## src/rtl/memory_queue.sv

```systemverilog
// In-order load/store queue: allocates ops in program order, snoops result buses
// for missing operands, issues oldest-first to the memory port, retires from the head.
module memory_queue #(
  parameter int SIZE               = 32,
  parameter int DEPTH              = 4,
  parameter int STATION_INDEX_SIZE = 1,
  parameter int BUS_COUNT          = 1
) (
  input  logic                                            clock,
  input  logic                                            reset,
  input  logic                                            flush,
  input  logic                                            alloc_valid,
  output logic                                            alloc_ready,
  input  logic                                            alloc_operation,
  input  logic [1:0]                                      alloc_data_size,
  input  logic                                            alloc_is_signed,
  input  logic                                            alloc_preload_address,
  input  logic [STATION_INDEX_SIZE-1:0]                   alloc_address_source,
  input  logic [SIZE-1:0]                                 alloc_preloaded_address,
  input  logic [SIZE-1:0]                                 alloc_address_offset,
  input  logic                                            alloc_preload_data,
  input  logic [STATION_INDEX_SIZE-1:0]                   alloc_data_source,
  input  logic [SIZE-1:0]                                 alloc_preloaded_data,
  input  logic [BUS_COUNT-1:0]                            bus_asserted,
  input  logic [BUS_COUNT-1:0][STATION_INDEX_SIZE-1:0]    bus_source,
  input  logic [BUS_COUNT-1:0][SIZE-1:0]                  bus_value,
  output logic                                            result_valid,
  output logic [SIZE-1:0]                                 result,
  input  logic                                            result_ack,
  output logic                                            memory_enable,
  output logic                                            memory_operation,
  input  logic                                            memory_ready,
  output logic [1:0]                                      memory_data_size,
  output logic [SIZE-1:0]                                 memory_address,
  input  logic [SIZE-1:0]                                 memory_data_in,
  output logic [SIZE-1:0]                                 memory_data_out
);

  localparam int PW = $clog2(DEPTH);
  localparam logic [PW:0] FULL_COUNT = (PW+1)'(DEPTH);

  typedef logic [STATION_INDEX_SIZE-1:0] tag_t;

  // Control state (reset)
  logic [DEPTH-1:0] r_valid;
  logic [DEPTH-1:0] r_performed;
  logic [DEPTH-1:0] r_addr_loaded;
  logic [DEPTH-1:0] r_data_loaded;
  logic [PW-1:0]    r_head;
  logic [PW-1:0]    r_tail;
  logic [PW-1:0]    r_issue;
  logic [PW:0]      r_count;

  // Payload (not reset)
  logic [DEPTH-1:0] r_operation;
  logic [DEPTH-1:0] r_is_signed;
  logic [1:0]       r_data_size      [DEPTH];
  tag_t             r_address_source [DEPTH];
  tag_t             r_data_source    [DEPTH];
  logic [SIZE-1:0]  r_address_base   [DEPTH];
  logic [SIZE-1:0]  r_address_offset [DEPTH];
  logic [SIZE-1:0]  r_store_data     [DEPTH];
  logic [SIZE-1:0]  r_load_data      [DEPTH];

  logic             w_alloc;
  logic             w_complete;
  logic             w_retire;
  logic [SIZE:0]    w_alloc_addr_snoop;
  logic [SIZE:0]    w_alloc_data_snoop;
  logic [SIZE:0]    w_addr_snoop [DEPTH];
  logic [SIZE:0]    w_data_snoop [DEPTH];

  // Returns {hit, value}; the lowest-index matching bus wins.
  function automatic logic [SIZE:0] snoop(
    input tag_t                                         tag,
    input logic [BUS_COUNT-1:0]                         asserted,
    input logic [BUS_COUNT-1:0][STATION_INDEX_SIZE-1:0] source,
    input logic [BUS_COUNT-1:0][SIZE-1:0]               value
  );
    logic [SIZE:0] hit_val;
    hit_val = '0;
    for (int b = BUS_COUNT-1; b >= 0; b--) begin
      if (asserted[b] && (source[b] == tag)) hit_val = {1'b1, value[b]};
    end
    return hit_val;
  endfunction

  function automatic logic [SIZE-1:0] extend(
    input logic [SIZE-1:0] raw,
    input logic [1:0]      size,
    input logic            is_signed
  );
    logic [SIZE-1:0] ext;
    case (size)
      2'd0:    ext = is_signed ? SIZE'($signed(raw[7:0]))  : SIZE'(raw[7:0]);
      2'd1:    ext = is_signed ? SIZE'($signed(raw[15:0])) : SIZE'(raw[15:0]);
      2'd2:    ext = is_signed ? SIZE'($signed(raw[31:0])) : SIZE'(raw[31:0]);
      default: ext = '0;
    endcase
    return ext;
  endfunction

  always_comb begin
    w_alloc_addr_snoop = snoop(alloc_address_source, bus_asserted, bus_source, bus_value);
    w_alloc_data_snoop = snoop(alloc_data_source, bus_asserted, bus_source, bus_value);
    for (int i = 0; i < DEPTH; i++) begin
      w_addr_snoop[i] = snoop(r_address_source[i], bus_asserted, bus_source, bus_value);
      w_data_snoop[i] = snoop(r_data_source[i], bus_asserted, bus_source, bus_value);
    end
  end

  assign alloc_ready   = (r_count != FULL_COUNT);
  assign memory_enable = r_valid[r_issue] && r_addr_loaded[r_issue] &&
                         r_data_loaded[r_issue] && !r_performed[r_issue];
  assign result_valid  = r_valid[r_head] && r_performed[r_head];

  // Flush overrides every other state change in its cycle.
  assign w_alloc    = alloc_valid && alloc_ready && !flush;
  assign w_complete = memory_enable && memory_ready && !flush;
  assign w_retire   = result_valid && result_ack && !flush;

  assign memory_operation = r_operation[r_issue];
  assign memory_data_size = r_data_size[r_issue];
  assign memory_address   = r_address_base[r_issue] + r_address_offset[r_issue];
  assign memory_data_out  = r_store_data[r_issue];

  assign result = (result_valid && !r_operation[r_head]) ?
                  extend(r_load_data[r_head], r_data_size[r_head], r_is_signed[r_head]) : '0;

  always_ff @(posedge clock or negedge reset) begin
    if (!reset) begin
      r_valid       <= '0;
      r_performed   <= '0;
      r_addr_loaded <= '0;
      r_data_loaded <= '0;
      r_head        <= '0;
      r_tail        <= '0;
      r_issue       <= '0;
      r_count       <= '0;
    end else if (flush) begin
      r_valid <= '0;
      r_head  <= '0;
      r_tail  <= '0;
      r_issue <= '0;
      r_count <= '0;
    end else begin
      for (int i = 0; i < DEPTH; i++) begin
        if (w_alloc && (r_tail == PW'(i))) begin
          r_addr_loaded[i] <= alloc_preload_address || w_alloc_addr_snoop[SIZE];
          r_data_loaded[i] <= alloc_preload_data || w_alloc_data_snoop[SIZE];
        end else begin
          if (!r_addr_loaded[i] && w_addr_snoop[i][SIZE]) r_addr_loaded[i] <= 1'b1;
          if (!r_data_loaded[i] && w_data_snoop[i][SIZE]) r_data_loaded[i] <= 1'b1;
        end
      end
      if (w_complete) begin
        r_performed[r_issue] <= 1'b1;
        r_issue              <= r_issue + 1'b1;
      end
      if (w_retire) begin
        r_valid[r_head] <= 1'b0;
        r_head          <= r_head + 1'b1;
      end
      if (w_alloc) begin
        r_valid[r_tail]     <= 1'b1;
        r_performed[r_tail] <= 1'b0;
        r_tail              <= r_tail + 1'b1;
      end
      r_count <= r_count + (PW+1)'(w_alloc) - (PW+1)'(w_retire);
    end
  end

  always_ff @(posedge clock) begin
    for (int i = 0; i < DEPTH; i++) begin
      if (w_alloc && (r_tail == PW'(i))) begin
        r_operation[i]      <= alloc_operation;
        r_data_size[i]      <= alloc_data_size;
        r_is_signed[i]      <= alloc_is_signed;
        r_address_source[i] <= alloc_address_source;
        r_data_source[i]    <= alloc_data_source;
        r_address_offset[i] <= alloc_address_offset;
        r_address_base[i]   <= alloc_preload_address ? alloc_preloaded_address
                                                     : w_alloc_addr_snoop[SIZE-1:0];
        r_store_data[i]     <= alloc_preload_data ? alloc_preloaded_data
                                                  : w_alloc_data_snoop[SIZE-1:0];
      end else begin
        if (!r_addr_loaded[i] && w_addr_snoop[i][SIZE]) r_address_base[i] <= w_addr_snoop[i][SIZE-1:0];
        if (!r_data_loaded[i] && w_data_snoop[i][SIZE]) r_store_data[i] <= w_data_snoop[i][SIZE-1:0];
      end
    end
    if (w_complete) r_load_data[r_issue] <= memory_data_in;
  end

endmodule

```

## config.mk

```make
export PLATFORM = asap7
export DESIGN_NAME = memory_queue
export DESIGN_NICKNAME = d
export VERILOG_FILES = /design/src/rtl/memory_queue.sv
export SDC_FILE = /design/constraint.sdc
export NUM_CORES = 1
export LEC_CHECK = 0
export BUFFER_PORTS_ARGS = -buffer_cell BUFx4_ASAP7_75t_R
export CAP_MARGIN = 20
export CORE_ASPECT_RATIO = 0.6
export CORE_MARGIN = 2.5
export CORE_UTILIZATION = 35
export CORNER = BC
export DETAILED_ROUTE_END_ITERATION = 7
export GPL_ROUTABILITY_DRIVEN = 1
export PLACE_DENSITY = 0.54
export SLEW_MARGIN = 10
export SYNTH_ARGS = -nofsm -noshare
export SYNTH_HDL_FRONTEND = slang
export SYNTH_SLANG_ARGS = --single-unit
```

## constraint.sdc

```tcl
# times in ps, capacitances in fF
create_clock -name clock -period 370 [get_ports clock]
set_input_delay 18.5 -clock clock [delete_from_list [all_inputs] [get_ports clock]]
set_output_delay 18.5 -clock clock [all_outputs]
set_load 0.5 [all_outputs]
```

==> results.md, run 1 <==
* Hold_sp: alloc_data_source
* Netlist cell types at 44
* Die Ht at approximately 34 um
* Number of global-route vias before repair at roughly 34000
* Post-Synthesis Cells at roughly 3600
* Placer Congestion at between 0.5 and 0.6
* Required @ worst endpoint at ~350 ps
* Violated checks: negative setup slack
* Design Power at around 15 mW
* WL final at about 15000 um
* Nets at about 4900
* Sequential share of the synthesized area at 0.349
* Slew Limit Headroom at 0.342
* Setup Skew at 10.2 ps
* Main synth FF type: DFFHQNx1
* Outcome: complete, but fails checks
* Synth area leader: DFFHQNx1
* Most common cell in the synthesized netlist: NAND2x1
* Wire per inst at ~3 um
* CP endpoint kind: primary output
* Final Cycle Share at 1.20
* Sum of negative setup slack at -1500 ps
* Antenna fix cells at 0
* All-Layer GR Usage at 0.0976
* # clock sinks at ~560
* DRC viols at 0
* RSZ-0062 raised after global routing: yes
* Post-layout min period at between 400 and 500 ps
* Share of layout cells above drive strength 1 at 0.521
* Row count at around 100
* Final Cell Area at just under 600 sq um
* Yosys reg bits at between 500 and 600
* Hold WS at between 7 and 8 ps
* Worst setup path class: register to primary output
* Largest net degree at the start of global routing at 66
* Vias at approximately 40000
* # placed instances at between 4000 and 5000
* Detail-routed via count per cell at ~8.0
* CP Max Fanout at 14
* RR Startpoint: r_issue[0]
* Post-DP HPWL at slightly above 10000 um
* Critical Path Source: r_issue[0]
* Setup violators final at 27
* H-tree Lvls at 1
* DIE WIDTH at 52.5 um
* Initial Util at 0.356
* PwrDens at between 20000 and 25000 nW/um^2
* Worst Hold Class: input port to register
* Hold Fails Final Rpt at 0
* Slew @ Worst Pin at 210 ps
* CTS tree: done
* Most instantiated cells after synthesis: NAND2x1, DFFHQNx1, OA211x2
* GRT overflow at 0
* Lkg Pwr at around 400 nW
* Worst setup margin at -72.8 ps
* Synth Area per Inst at between 0.1 and 0.15 sq um
* Max-Cap Viols at 0
* Synth top area cells: DFFHQNx1, NAND2x1, OA211x2
* CTS buffer count at 29
* Placed Area at between 500 and 600 sq um
* Ys async rst share at 0.0446
* Area growth, synth to finish at 24.5%
* Share of the synthesized area in the top cell type at 0.329
* Yosys warns at 1
* Ports at around 280
* Type of origin of the critical path: register
* Clock Root Buffer: BUFx16f
* Post-Route Utilization at 0.443
* CTS Buffer Depth at 3
* Cell area after synthesis at ~470 sq um
* DR pass1 iterations at 4
* DIE AREA at approximately 1800 sq um
* Final slew viol count at 0
* DP Worst Slack at -3.15 ps
* ANT nets after route at 0
* Worst EP arrival at roughly 420 ps
* Final Non-Filler Cells at around 5000
* Max Clock Freq at approximately 2300 MHz
* DR iter-0 viols at between 900 and 1000
* Peak supply drop at between 10 and 15 mV
* Clk Latency, worst-skew pair at between 70 and 80 ps
* Core ar. at 1330 sq um
* First-pass GRT wire length at between 20000 and 25000 um
* Clock slew at reported path FFs at 17 ps
* Number of buffers added on ports at roughly 280
path summary, 6_finish.rpt:
| path | to | slack (ps) | cells past startpoint |
|---|---|---|---|
| worst max-delay path | memory_address[27] | -73 | 13 |
| worst min-delay path | r_data_source[1] | 8 | 5 |
| worst max register to register | r_load_data[1][6] | 6 | 15 |
| worst min register to register | r_performed[0] | 44 | 1 |
| max in group asynchronous | r_issue[1] | 323 | 6 |
| min in group asynchronous | r_tail[1] | 16 | 6 |
registers in the layout (all words and copies together) (netlist names), 8 cells and up:
register,flops
r_store_data,128
r_load_data,128
r_address_offset,128
r_address_base,128
r_data_size,8
power breakdown:
group / switching, mW / internal [mW] / leakage, nW
registers: 0.688 / 4.04 / 80.5
clock network: 0.867 / 1.16 / 15.1
logic: 3.31 / 4.65 / 302
cell type report:
class / count / area [sq um]
inverters: 215 / 9.56
fillers: 6766 / 742
flip-flops and latches: 561 / 166
clock buffers: 44 / 14.3
well taps: 261 / 7.61
clock inverters: 5 / 1.08
repair buffers: 1345 / 116
multi-input cells: 2541 / 275
tie cells: 25 / 1.09
placed cells by master, fill, tap and decap left out, types with 41 or more instances in the layout:
cell,Yosys,final
OA21x2,214,214
OAI21x1,41,41
DFFHQNx1,536,536
AO21x1,239,231
AOI22x1,74,74
NAND2x1,610,609
BUFx6f,1,69
AND2x2,119,117
AOI21x1,266,266
AO211x2,54,54
NOR2x1,106,102
BUFx2,295,818
INVx1,213,211
BUFx4,0,262
OR2x2,88,86
BUFx3,31,183
OA211x2,444,445
cell families (layout without fill, tap and decap cells):
| logic type | Yosys count | in the layout | synth area share |
|---|---|---|---|
| AO/OA/AOI/OAI | 1439 | 1440 | 0.361 |
| AND/OR/NAND/NOR | 1019 | 1019 | 0.189 |
| flip-flops | 561 | 561 | 0.349 |
| buffers and inverters | 547 | 1609 | 0.0734 |
| XOR/XNOR | 63 | 63 | 0.0213 |
| adder cells (fa/ha/maj) | 19 | 19 | 0.00556 |
| other | 1 | 25 | 0.0000921 |
per-layer routing:
metal | vias up | GRT usage | wire (um)
M6 | 0 | 0 | 0
M4 | 287 | 0.0299 | 1600
M2 | 22400 | 0.255 | 6580
M1 | 14800 | - | -
M5 | 2 | 0.0185 | 498
M7 | - | 0 | 0
M3 | 2429 | 0.173 | 6270
critical path, stage by stage, from the launching register on:
cell and delay, ps:
DFFASRHQNx1 43, BUFx6f 19, BUFx6f 17, BUFx12f 20
AND2x2 18, AO211x2 18, OA211x2 28, OA221x2 27
AO32x1 26, AO21x2 23, AO22x2 28, AO221x1 27
XOR2x2 26, BUFx4 18
repair_timing:
action	CTS	global route
endpoints found under the hold margin	579	0
gates cloned	3	1
hold buffers	813	0
setup buffers	20	11
pin swaps	40	42
resized for setup	59	21
endpoints found under the setup margin	60	139
No activity file was read; power rests on OpenSTA's default activity.
==> run 2, diff against run 1 <==
Clock period 370 ps to 560 ps, I/O delays scaled along.
==> run 2 against run 1 <==
Against the previous run:
- the flow now finishes without violations
- worst hold slack improved by 0.32 ps
- clock power decreased by 31%
- first-iteration DRC count decreased by 25%
==> results.md, run 2 (same netlist as run 1, synthesis figures left out) <==
* # placed instances at ~3900
* Worst EP arrival at roughly 520 ps
* Number of buffers added on ports at approximately 280
* Required @ worst endpoint at approximately 530 ps
* DIE AREA at 1760 sq um
* Worst path slowest cell: OA211x2
* Placer Congestion at roughly 0.57
* Worst Hold Class: input port to register
* Commonest non-fill, non-tap cells in the layout: NAND2x1, BUFx2, DFFHQNx1
* Nets at between 4000 and 5000
* RSZ-0062 raised after global routing: no
* Type of origin of the critical path: register
* Ports at approximately 280
* Worst setup margin at between 15 and 20 ps
* Hold Fails Final Rpt at 0
* Clock Root Buffer: BUFx16f
* CTS tree: done
* Max Clock Freq at roughly 1800 MHz
* Lkg Pwr at approximately 360 nW
* Die Ht at between 30 and 40 um
* Slew Limit Headroom at 0.0845
* Critical-path cell list: BUFx6f -> BUFx8 -> OA211x2 -> OR2x2 -> XNOR2x2 -> AND5x1 -> AO32x1 -> AO221x2 -> AO21x1 -> XOR2x1 -> BUFx4
* GRT overflow at 0
* DP Worst Slack at 75.2 ps
* Worst Hold End: r_store_data[1][4]
* Max-Cap Viols at 0
* Number of global-route vias before repair at about 32000
* Vias at 37200
* Clk Latency, worst-skew pair at 73 ps
* FF-to-FF path depth at 12
* CP endpoint kind: primary output
* # clock sinks at ~560
* Sum of negative setup slack at 0 ps
* Final slew viol count at 0
* CTS buffer count at 29
* Outcome: finished, final reports clean
* DR pass1 iterations at 4
* Final Non-Filler Cells at about 4600
* M2 wire length at between 6000 and 7000 um
* Post-DP HPWL at ~9600 um
* WP buf/inv at 3
* Core ar. at roughly 1300 sq um
* ANT nets after route at 0
* Detail-routed via count per cell at 8.13
* Post-Route Utilization at 0.415
* Hold depth at 6
* DR iter-0 viols at between 700 and 800
* FF-to-FF setup slack at 122 ps
* Clock slew at reported path FFs at 23 ps
* Antenna fix cells at 0
* Initial Util at 0.356
* M3 WL at ~6000 um
* WL final at between 10000 and 15000 um
* Share of layout cells above drive strength 1 at 0.472
* Worst path top cell family by delay: compound AO/OA/AOI/OAI gates
* Final Cycle Share at 0.970
* Slew @ Worst Pin at between 200 and 300 ps
* Area growth, synth to finish at 16.6%
* Peak supply drop at a little over 7 mV
* DIE WIDTH at ~53 um
* Setup violators final at 0
* All-Layer GR Usage at 0.0920
* RR Startpoint: r_issue[0]
* Commonest non-fill, non-tap cell in the layout: NAND2x1
* First-pass GRT wire length at about 20000 um
* Setup Skew at ~8.3 ps
* Row count at between 100 and 150
* Wire per inst at roughly 3.1 um
* PwrDens at between 15000 and 20000 nW/um^2
* CP Max Fanout at 71
* DRC viols at 0
* H-tree Lvls at 1
* Post-layout min period at roughly 540 ps
* CP peak stage delay at 80 ps
* Hold_sp: alloc_preloaded_data[4]
* Worst setup path class: register to primary output
* Worst reg2reg endpoint: r_load_data[2][4]
* M4 routed wirelength at between 1000 and 1500 um
* Largest net degree at the start of global routing at 72
* CTS Buffer Depth at 3
[run 2: worst max path at each step]
stage,startpoint,to,slack [ps],cells past startpoint
2_1_floorplan,r_issue[0],memory_address[28],220,14
3_3_place_gp,r_issue[1],memory_address[26],79,12
3_5_place_dp,r_issue[1],memory_address[26],75,12
4_1_cts,r_issue[0],memory_address[26],6,14
5_1_grt,r_issue[0],memory_address[26],4,14
6_report,r_issue[1],memory_address[26],17,11
[run 2: worst min-delay path: stages]
cell and delay, ps:
BUFx2 11, BUFx4 17, BUFx2 13, AOI22x1 6, BUFx2 17, AOI21x1 7
[run 2: power by group]
| group | internal, mW | leakage [nW] | total, mW | switching, mW |
|---|---|---|---|---|
| sequential | 2.67 | 80.5 | 3.11 | 0.443 |
| clock | 0.814 | 16.5 | 1.41 | 0.601 |
| combinational | 2.71 | 262 | 4.76 | 2.05 |
[run 2: layout make-up]
| class | count | area, sq um |
|---|---|---|
| Clock buffer | 41 | 14.8 |
| Tie cell | 25 | 1.09 |
| Timing Repair Buffer | 926 | 77.9 |
| Fill cell | 6648 | 779 |
| Clock inverter | 13 | 2.13 |
| Multi-Input combinational cell | 2541 | 275 |
| Inverter | 215 | 9.49 |
| Sequential cell | 561 | 166 |
| Tap cell | 261 | 7.61 |
[run 2: metal layers]
| layer | part of all wire | GRT usage |
|---|---|---|
| M7 | 0 | 0 |
| M6 | 0 | 0 |
| M5 | 0.034 | 0.0179 |
| M4 | 0.094 | 0.0273 |
| M3 | 0.43 | 0.165 |
| M2 | 0.44 | 0.239 |
[run 2: per-stage QoR]
step	instance area, sq um	power (mW)	hold slack [ps]
4_1_cts	552	9.28	0.0631
5_1_grt	554	9.60	2.73
2_1_floorplan	476	6.67	11.1
6_report	554	9.28	8.27
3_5_place_dp	493	7.69	39.4
3_3_place_gp	493	7.70	39.4
[run 2: what timing repair did]
item                                    CTS  global route
gates cloned                              0             1
pin swaps                                 0            10
hold endpoints to repair                577             0
endpoints found under the setup margin    2            16
setup buffers                             2             8
hold buffers                            575             0
resized for setup                         1             8
==> run 3, diff against run 2 <==
Settings changed: CORE_ASPECT_RATIO 0.6 to 1.25, CORE_UTILIZATION 35 to 40, PLACE_DENSITY 0.54 to 0.6.
==> run 3 against run 2 <==
Against the previous run:
- non-clock buffer count grew 52
- sequential power about the same
- combinational power shrank 1%
- critical endpoint is now memory_address[27]
- highest routed layer is now M6
==> results.md, run 3 (same netlist as run 1, synthesis figures left out) <==
* Vias at 37600
* Critical-path cell list: BUFx3 -> BUFx6f -> AND2x2 -> AO211x2 -> OA211x2 -> OA221x2 -> AO32x1 -> AO21x2 -> AO22x2 -> AO221x1 -> XOR2x2 -> BUFx4
* Wire per inst at 2.89 um
* CP peak stage delay at 52 ps
* CP endpoint kind: primary output
* Clock slew at reported path FFs at approximately 24 ps
* Multi-input logic area at ~270 sq um
* Commonest non-fill, non-tap cells in the layout: BUFx2, NAND2x1, DFFHQNx1
* Detail-routed via count per cell at around 7.9
* Die Ht at between 40 and 50 um
* Sw frac at 0.335
* M2 wire length at about 5500 um
* Worst Hold Class: input port to register
* Part of the power in the clock network at 0.127
* M3 WL at 6350 um
* M4 routed wirelength at around 1500 um
* Register area at between 150 and 200 sq um
* Number of buffers added on ports at 277
* Initial Util at 0.406
* Clock Root Buffer: BUFx8
* Area growth, synth to finish at 16.9%
* Placed Area at around 490 sq um
* Largest net degree at the start of global routing at between 100 and 150
* PwrDens at about 16000 nW/um^2
* GRT overflow at 0
* DIE WIDTH at 35.8 um
* Core ar. at about 1200 sq um
* Final slew viol count at 0
* Final Cycle Share at 0.974
* H-tree Lvls at 1
* CTS Buffer Depth at 3
* Postcts setup bufs at 0
* Antenna fix cells at 0
* Share of layout cells above drive strength 1 at 0.478
* Required @ worst endpoint at between 500 and 600 ps
* Max Clock Freq at 1830 MHz
* Sequential power share at 0.348
* Commonest non-fill, non-tap cell in the layout: BUFx2
* CTS buffer count at 29
* Worst EP arrival at 517 ps
* Switching power at ~3.0 mW
* Design Power at ~9 mW
* Worst setup path class: register to primary output
* DRC viols at 0
* Final Cell Area at around 560 sq um
* Slew Limit Headroom at 0.145
* Ports at ~280
* Outcome: finished, final reports clean
* CP Max Fanout at 62
* Placer Congestion at between 0.5 and 0.6
* Layout fillers at 6112
* DR iter-0 viols at roughly 850
* Setup violators final at 0
* Sum of negative setup slack at 0 ps
* Clk Latency, worst-skew pair at 83 ps
* Hold Fails Final Rpt at 0
* FF-to-FF setup slack at roughly 140 ps
* # clock sinks at between 500 and 600
* Worst path slowest cell: DFFASRHQNx1
* ANT nets after route at 0
* Internal Power at about 6.0 mW
* Post-DP HPWL at roughly 8800 um
* Setup Skew at approximately 11 ps
* Peak supply drop at 7.48 mV
* Logic pwr share at 0.526
* Post-layout min period at approximately 550 ps
* Slew @ Worst Pin at ~270 ps
* RSZ-0062 raised after global routing: no
* Max-Cap Viols at 0
* Number of global-route vias before repair at 33100
* Nets at roughly 4500
* Type of origin of the critical path: register
* Row count at between 100 and 150
* DR pass1 iterations at 6
* All-Layer GR Usage at 0.101
* DIE AREA at around 1600 sq um
* First-pass GRT wire length at 20000 um
* CTS tree: done
* WL final at about 14000 um
* Lkg Pwr at roughly 360 nW
-- run 3: cell count changes in the layout (fill, tap and decap cells not counted), sizes merged --
cell and delta:
INV -3, BUF +56, XOR2 -1, CKINVDC -2
-- run 3: final cells by class --
| cell class | instances | area share |
|---|---|---|
| Clock buffer | 45 | 0.0206 |
| Clock inverter | 8 | 0.00171 |
| Inverter | 215 | 0.0171 |
| Multi-Input combinational cell | 2540 | 0.495 |
| Sequential cell | 561 | 0.299 |
| Tap cell | 353 | 0.0185 |
| Tie cell | 25 | 0.00197 |
| Timing Repair Buffer | 978 | 0.147 |
-- run 3: repair_timing --
item,4_1_cts,5_1_grt
resized for setup,0,1
endpoints found under the hold margin,578,2
hold buffers,648,2
endpoints found under the setup margin,0,2
-- run 3: final timing paths --
kind,startpoint,end,depth (start not counted)
max,r_issue[0],memory_address[27],12
min,alloc_preloaded_data[9],r_store_data[3][9],6
max reg2reg,r_issue[1],r_load_data[3][9],11
min reg2reg,r_performed[0],r_performed[0],1
max in group asynchronous,reset,r_tail[0],5
min in group asynchronous,reset,r_data_loaded[2],5
-- run 3: power groups by stage --
stage / clock [mW] / sequential (mW) / combinational [mW]
detailed placement: 0 / 3.17 / 4.45
CTS: 1.15 / 3.12 / 4.71
floorplan: 0 / 3.11 / 3.56
finish: 1.13 / 3.12 / 4.71
global placement: 0 / 3.17 / 4.43
global route: 1.19 / 3.15 / 4.92
-- run 3: per-stage QoR --
step | instances | hold slack (ps) | util | setup slack [ps]
5_1_grt | 4725 | 0.539 | 0.475 | 3.78
3_5_place_dp | 4019 | 39.4 | 0.423 | 101
6_report | 4725 | 2.25 | 0.475 | 14.5
4_1_cts | 4720 | 0.0428 | 0.474 | 11.2
3_3_place_gp | 4019 | 39.3 | 0.423 | 103
2_1_floorplan | 3673 | 11.1 | - | 220
-- run 3: worst max-delay path, delay by kind of cell (launching register included) --
kind	cells	cell delay [ps]
and+or+nand+nor	1	40
buffers and inverters	3	76
AOI/OAI and AO/OA	7	183
xor gates and xnor gates	1	24
DFF	1	52
-- run 3: metal layers --
layer	track usage	part of all wire	vias to the layer above
M1	-	-	14100
M2	0.247	0.40	21300
M3	0.199	0.46	2020
M4	0.0312	0.11	179
M5	0.0148	0.021	4
M6	0	0.00051	0
M7	0	0	-
